## src/rtl/bios_fetch_pkg.sv

```systemverilog
// bios_fetch_pkg: shared constants and output-buffer entry type for the BIOS fetch stage.
package bios_fetch_pkg;
  localparam int ADDR_W = 12;
  localparam logic [31:0] RESET_PC = 32'h4000_0000;
  localparam logic [31:0] NOP_INST = 32'h0000_0013;
  typedef struct packed {
    logic [31:0] pc;
    logic [31:0] inst;
`ifdef BIOS_FETCH_FAULT_EN
    logic        fault;
`endif
  } fetch_entry_t;
endpackage

```

## src/rtl/fetch_skid_fifo.sv

```systemverilog
// fetch_skid_fifo: DEPTH-entry register FIFO holding fetched words until decode accepts them.
module fetch_skid_fifo
  import bios_fetch_pkg::*;
#(
  parameter int DEPTH = 2
) (
  input  logic                         clk,
  input  logic                         rst,
  input  logic                         push_i,
  input  logic                         pop_i,
  input  logic                         flush_i,
  input  fetch_entry_t                 din_i,
  output fetch_entry_t                 dout_o,
  output logic                         valid_o,
  output logic [$clog2(DEPTH+1)-1:0]   count_o
);
  localparam int PW = DEPTH > 1 ? $clog2(DEPTH) : 1;
  localparam int CW = $clog2(DEPTH + 1);
  fetch_entry_t mem_q [DEPTH];
  logic [PW-1:0] rd_q, wr_q;
  logic [CW-1:0] cnt_q;
  function automatic logic [PW-1:0] nxt(input logic [PW-1:0] p);
    return p == PW'(DEPTH - 1) ? '0 : p + 1'b1;
  endfunction
  always_ff @(posedge clk or posedge rst)
    if (rst) begin
      rd_q <= '0;
      wr_q <= '0;
      cnt_q <= '0;
      for (int i = 0; i < DEPTH; i++) mem_q[i] <= '0;
    end else if (flush_i) begin
      rd_q <= '0;
      wr_q <= '0;
      cnt_q <= '0;
    end else begin
      assert (!(push_i && cnt_q == CW'(DEPTH)));
      if (push_i) begin
        mem_q[wr_q] <= din_i;
        wr_q <= nxt(wr_q);
      end
      if (pop_i) rd_q <= nxt(rd_q);
      cnt_q <= cnt_q + CW'(push_i) - CW'(pop_i);
    end
  assign dout_o = mem_q[rd_q];
  assign valid_o = cnt_q != '0;
  assign count_o = cnt_q;
endmodule

```

## src/rtl/bios_fetch_stage.sv

```systemverilog
// bios_fetch_stage: BIOS ROM instruction fetch with a PC-tagged output buffer.
// BIOS_FETCH_FAULT_EN: PCs outside the BIOS window yield a faulting NOP instead of a ROM read.
module bios_fetch_stage #(
  parameter int          ADDR_W   = bios_fetch_pkg::ADDR_W,
  parameter logic [31:0] RESET_PC = bios_fetch_pkg::RESET_PC,
  parameter int          DEPTH    = 2
) (
  input  logic              clk,
  input  logic              rst,
  input  logic              redirect_valid,
  input  logic [31:0]       redirect_pc,
  input  logic              out_ready,
  output logic              out_valid,
  output logic [31:0]       out_inst,
  output logic [31:0]       out_pc,
`ifdef BIOS_FETCH_FAULT_EN
  output logic              out_fault,
`endif
  output logic              mem_en,
  output logic [ADDR_W-1:0] mem_addr,
  input  logic [31:0]       mem_dout
);
  localparam int CW = $clog2(DEPTH + 1);
  bios_fetch_pkg::fetch_entry_t push_e, head;
  logic [31:0] pc_q, pc_d, tag_q;
  logic inflight_q, issue, pop, push, in_win;
  logic [CW-1:0] count;
`ifdef BIOS_FETCH_FAULT_EN
  logic fault_q;
  assign in_win = pc_q[31:ADDR_W+2] == RESET_PC[31:ADDR_W+2];
  assign push_e = '{pc: tag_q, inst: fault_q ? bios_fetch_pkg::NOP_INST : mem_dout, fault: fault_q};
  assign out_fault = head.fault;
  always_ff @(posedge clk or posedge rst)
    if (rst) fault_q <= 1'b0;
    else if (issue) fault_q <= ~in_win;
`else
  assign in_win = 1'b1;
  assign push_e = '{pc: tag_q, inst: mem_dout};
`endif
  assign pop = out_valid & out_ready;
  // A slot is claimed at issue time, so buffered + in-flight can never exceed DEPTH
  assign issue = ~rst & ~redirect_valid & (32'(count) + 32'(inflight_q) < 32'(DEPTH) + 32'(pop));
  assign push = inflight_q & ~redirect_valid;
  assign mem_en = issue & in_win;
  assign mem_addr = pc_q[ADDR_W+1:2];
  assign pc_d = redirect_valid ? redirect_pc & ~32'h3 : pc_q + (issue ? 32'd4 : 32'd0);
  always_ff @(posedge clk or posedge rst)
    if (rst) begin
      pc_q <= RESET_PC;
      tag_q <= '0;
      inflight_q <= 1'b0;
    end else begin
      pc_q <= pc_d;
      inflight_q <= issue;
      if (issue) tag_q <= pc_q;
    end
  fetch_skid_fifo #(.DEPTH(DEPTH)) u_fifo (
    .clk(clk),
    .rst(rst),
    .push_i(push),
    .pop_i(pop),
    .flush_i(redirect_valid),
    .din_i(push_e),
    .dout_o(head),
    .valid_o(out_valid),
    .count_o(count)
  );
  assign out_inst = head.inst;
  assign out_pc = head.pc;
endmodule

```

## config.mk

```make
export PLATFORM = asap7
export DESIGN_NAME = bios_fetch_stage
export DESIGN_NICKNAME = d
export VERILOG_FILES = /design/src/rtl/bios_fetch_pkg.sv /design/src/rtl/fetch_skid_fifo.sv /design/src/rtl/bios_fetch_stage.sv
export SDC_FILE = /design/constraint.sdc
export NUM_CORES = 1
export LEC_CHECK = 0
export CORE_UTILIZATION = 40
export CORNER = WC
export DETAILED_ROUTE_END_ITERATION = 7
export DONT_BUFFER_PORTS = 1
export MAX_ROUTING_LAYER = M5
export PLACE_DENSITY = 0.58
export SYNTH_ARGS = -nofsm -noshare
export SYNTH_HDL_FRONTEND = slang
export SYNTH_SLANG_ARGS = --single-unit
```

## constraint.sdc

```tcl
# times in ps, capacitances in fF
create_clock -name clk -period 3070 [get_ports clk]
set_input_delay 921 -clock clk [delete_from_list [all_inputs] [get_ports clk]]
set_output_delay 921 -clock clk [all_outputs]
set_load 3 [all_outputs]
```

# After elaboration in Yosys (flattened, before gate mapping)
# Index checks and enable logic that the tools add are counted.
[word_totals]
reg_bits = 197
inputBits = 68
output_inout_bits = 78
elab_cells = 49
[op_classes]
add_sub_neg = 7
order_cmp = 4
mux = 15
bitwise = 8
n_reduce_logical = 5
[ops]
columns = ["operator", "n"]
rows = [
  ["2-to-1 mux 64 bit", 4],
  ["bitwise mux 128 bit", 1],
  ["demux 64 bit (select 1 bit)", 1],
  ["adder 32 x 3 -> 32 bit", 1],
  ["2-to-1 mux 32 bit", 1],
  ["2-to-1 mux 1 bit", 6],
  ["nonzero test 2 bit", 3],
  ["AND 1 bit", 4],
  ["greater-or-equal comparator 2 bit, second input constant", 2],
  ["inverter 1 -> 2 bit", 2],
  ["adder 2 x 1 -> 3 bit", 1],
  ["adder 2 x 1 -> 3 bit, first input constant", 1],
  ["less-than comparator 3 bit", 1],
  ["2-to-1 mux 3 bit", 1],
  ["adder 1 bit, second input constant", 2],
  ["adder 2 x 1 -> 2 bit", 1],
  ["less-than comparator 2 x 1 -> 1 bit, second input constant", 1],
  ["2-to-1 mux 2 bit", 1],
  ["inverter 1 bit", 2],
  ["AND reduction 2 bit", 1],
  ["subtractor 2 x 1 -> 2 bit", 1],
  ["logical AND 1 bit", 1],
]

# Depth between registers and ports, before layout
[logic_depth]
depth_word = 8
mapped_depth = 7
mapped_depth_nobuf = 6

# Hierarchy
# Synthesis repeated with hierarchy kept, for this count alone.
[hier_totals]
hier_cells = 972
area_unflattened_um2 = 142.665
[modules_own_cells]
columns = ["module", "n_inst", "cells_per_inst", "area_each_um2", "seq_area_each_um2"]
rows = [
  ["fetch_skid_fifo", 1, 645, 95.747, 50.039],
  ["bios_fetch_stage", 1, 327, 46.918, 23.124],
]

# Worst setup path before layout
# OpenSTA, ideal clock, no wires.
[synth_path]
path_kind = "input -> output"
startpoint = "in out_ready"
endpoint = "out mem_en"
t_arrival_ps = 1064.3
required_ps = 2149.0
slack_ps = 1084.7
stages = 4
n_path_buf = 0
path_cell_list = "OA21x2 -> AO21x1 -> NAND2x1 -> INVx1"
[synth_between]
elab_chain_cells = 4
[synth_lines]
columns = ["element", "line_no", "rtl"]
rows = [
  ["start: declaration", "bios_fetch_stage.sv:12", "input logic out_ready,"],
  ["AND 1 bit", "bios_fetch_stage.sv:40", "assign pop = out_valid & out_ready;"],
  ["adder 2 x 1 -> 3 bit", "bios_fetch_stage.sv:42", "assign issue = ~rst & ~redirect_valid & (32'(count) + 32'(inflight_q) < 32'(DEPTH) + 32'(pop));"],
  ["less-than comparator 3 bit", "bios_fetch_stage.sv:42", ""],
  ["AND 1 bit", "bios_fetch_stage.sv:42", ""],
  ["end: declaration", "bios_fetch_stage.sv:19", "output logic mem_en,"],
]
# No other way between the ends.

# Final worst setup path
# Ends and elaborated chain as after synthesis.

==> results by group <==
Outcome
  – Status: finished clean

Logic synthesis
  – Syn Inst Count: 955
  – Sequential element share of the synthesized area: 50.8%
  – Seq cells post-synth: 189
  – Largest area contributor in the netlist: DFFASRHQNx1
  – Post-synth cell types: 25
  – Yosys synthesis warning count: 1
  – Cell Area, Synth: 141 µm²
  – Largest cells by area after synthesis: DFFASRHQNx1 51%, OA21x2 13%, NAND2x1 8.9%
  – Post-synthesis average cell area: 0.148 µm²
  – Top cell type's share of synthesized area: 50.8%

Place
  – Worst Setup Slack post-DPL: 986 ps
  – Placed wire-length estimate: 1730 µm
  – RePlAce Congestion: 0.564
  – Port buffer count: 0

Setup path
  – Reg2reg setup slack: 2494 ps
  – CP Cell Sequence: OA21x2 > AO21x1 > BUFx2 > NAND2x1 > INVx1
  – CP max stage delay: 73 ps
  – CP max FO: 30
  – Crit path required time: 2149 ps
  – RR Startpoint: u_fifo.count_o[0]$_DFF_PP0_
  – CP arrival: 1160 ps
  – Reg2Reg Depth: 6
  – Reg2reg end: tag_q[21]$_DFFE_PP0P_
  – CP Capture Type: output pin
  – Crit path launch: out_ready
  – Crit path max-delay cell type: BUFx2
  – Startpoint Class: primary input
  – Crit Path Class: in -> out

Flow run
  – Maxcap violations: 0

Drt
  – Final ANT Viol Nets: 0
  – DRC: 0
  – Vias/cell: 6.81
  – Routed WL per cell: 2.11 µm
  – Drt initial violations: 138
  – Detailed-router iteration count before antenna repair: 4
  – Via count: 8,520
  – Drt total wl: 2640 µm

Floorplanning
  – Initial Util: 40.4%
  – Die footprint: 431 µm²
  – Die Wd: 20.8 µm
  – Row count: 69
  – I/O pin count: 146
  – Core footprint: 349 µm²
  – Chip height: 20.8 µm

STA
  – Tmin final: 2081 ps
  – RSZ-0062 raised after global routing: no
  – Final Max Slew Viols: 0
  – Setup_tns: 0 ps
  – Final Hold Viols: 0
  – Final setup fails: 0
  – Fin Hold WS: 84.2 ps
  – Final WS setup: 989 ps
  – Fin crit share: 67.8%
  – Rel. slew slack: 12.0%
  – Fin Clk Skew: 17.5 ps
  – Max Freq: 0.481 GHz
  – Worst Max-Slew Pin Slew: 282 ps

CTS
  – Post-CTS sizing: 0
  – Clock Path Buffers: 2
  – Register clock-pin slew on the reported worst setup and hold paths: 25 ps
  – Number of buffers created by CTS: 17
  – Setup bufs post-CTS: 0
  – CTS H-tree lvls: 4
  – Hold-fix buffers at CTS: 0
  – CTS tree: done
  – Worst skew pair latency: 136 ps
  – Root Driver: BUFx4
  – Clk sinks: 189

Global routing
  – GRT Util Overall: 9.96%
  – Vias in the first global route: 7,659
  – First-pass GRT wire length: 4170 µm
  – Grt total ovfl: 0
  – Largest net degree at the start of global routing: 97

Power and ir drop
  – Clock Power Share: 26.5%
  – Worst vdd ir: 0.404 mV
  – PwrDens: 1110 mW/mm²
  – Combinational fraction of design power: 26.4%
  – Internal: 117 µW
  – Switch Pwr: 52.8 µW
  – Tot Pwr: 171 µW
  – Sw Ratio: 30.8%
  – Seq pwr share: 47.1%
  – Leak: 1350 nW

Cells and area
  – Nets@finish: 1,169
  – Share of layout cells above drive strength 1: 31.3%
  – Area delta synth->final: 9.51%
  – ANT cells: 0
  – Most frequent cells in the layout: 189 x DFFASRHQNx1, 189 x TIEHIx1, 177 x OA21x2, 144 x NAND2x1, 85 x INVx1
  – Util after Layout: 44.2%

Min path
  – Worst Hold Class: reg -> reg
  – Worst Hold Launch: u_fifo.mem_q[124]$_DFFE_PP0P_
  – WHS Path Cells: 1
  – Hold Path End: u_fifo.mem_q[124]$_DFFE_PP0P_
[kinds of logic after synthesis]
group	count (synthesis)	share of synthesized area [%]
AOI/OAI and AO/OA	256	18.7
and+or+nand+nor	318	20.4
buffers and inverters	160	6.56
xor gates and xnor gates	30	3.41
DFF	189	50.8
other	2	0.0621
[cells in the mapped netlist, drive strengths merged]
cell and count:
NOR2 9, OA21 177, TIEHI 1, XOR2 6, BUF 74, OR2 36, AND3 21, TIELO 1
OAI21 2, XNOR2 24, AND4 4, OR4 16, NOR3 4, INV 86, OR3 12, OA211 1
AND5 8, AND2 60, DFFASRHQN 189, AO21 31, AOI21 45, NAND2 144, OR5 4
[worst max path at each step]
stage	endpoint	slack (ps)
2_1_floorplan	pc_q[30]$_DFF_PP1_	1002
6_report	mem_en	989
3_3_place_gp	mem_en	986
4_1_cts	mem_en	985
3_5_place_dp	mem_en	986
5_1_grt	mem_en	973
[sequential cells by signal (all words and copies together), names as in the netlist]
register,flops
u_fifo.rd_q,1
u_fifo.mem_q,124
u_fifo.count_o,2
u_fifo.wr_q,1
inflight_q,1
pc_q,30
tag_q,30
[worst max-delay path: cells and delay by family]
kind | cells | cell delay, ps
buf+inv | 2 | 120
compound gates | 2 | 71
simple gates | 1 | 43
[power by group through the flow]
stage | sequential (mW) | clock [mW] | combinational (mW)
floorplan | 0.0814 | 0 | 0.0426
global placement | 0.0818 | 0 | 0.0454
detailed placement | 0.0819 | 0 | 0.0455
CTS | 0.0807 | 0.0463 | 0.0458
global route | 0.0815 | 0.0483 | 0.0480
finish | 0.0806 | 0.0454 | 0.0452
[routing by layer]
layer / vias to the layer above / part of all wire [%] / routed length [µm] / GRT usage (%)
M7: - / 0 / 0 / -
M6: 0 / 0 / 0 / -
M5: 0 / 2.8 / 75 / 1.92
M4: 78 / 10 / 265 / 3.41
M3: 411 / 44 / 1170 / 13.5
M2: 4846 / 43 / 1130 / 19.0
M1: 3185 / - / - / -
[stage by stage]
stage | instance area, µm² | instances
floorplan | 149 | 1144
global placement | 149 | 1220
detailed placement | 149 | 1220
CTS | 154 | 1252
global route | 154 | 1252
finish | 154 | 1252
[area by class of cell]
cell class | instances | area (µm²)
Fill cell | 1846 | 195
Clock buffer | 22 | 4.26
Tie cell | 191 | 8.35
Sequential cell | 189 | 71.6
Clock inverter | 10 | 1.12
Multi-Input combinational cell | 604 | 59.9
Tap cell | 138 | 4.02
Timing Repair Buffer | 12 | 1.17
Inverter | 86 | 3.81
(Power assumes the default switching activity.)
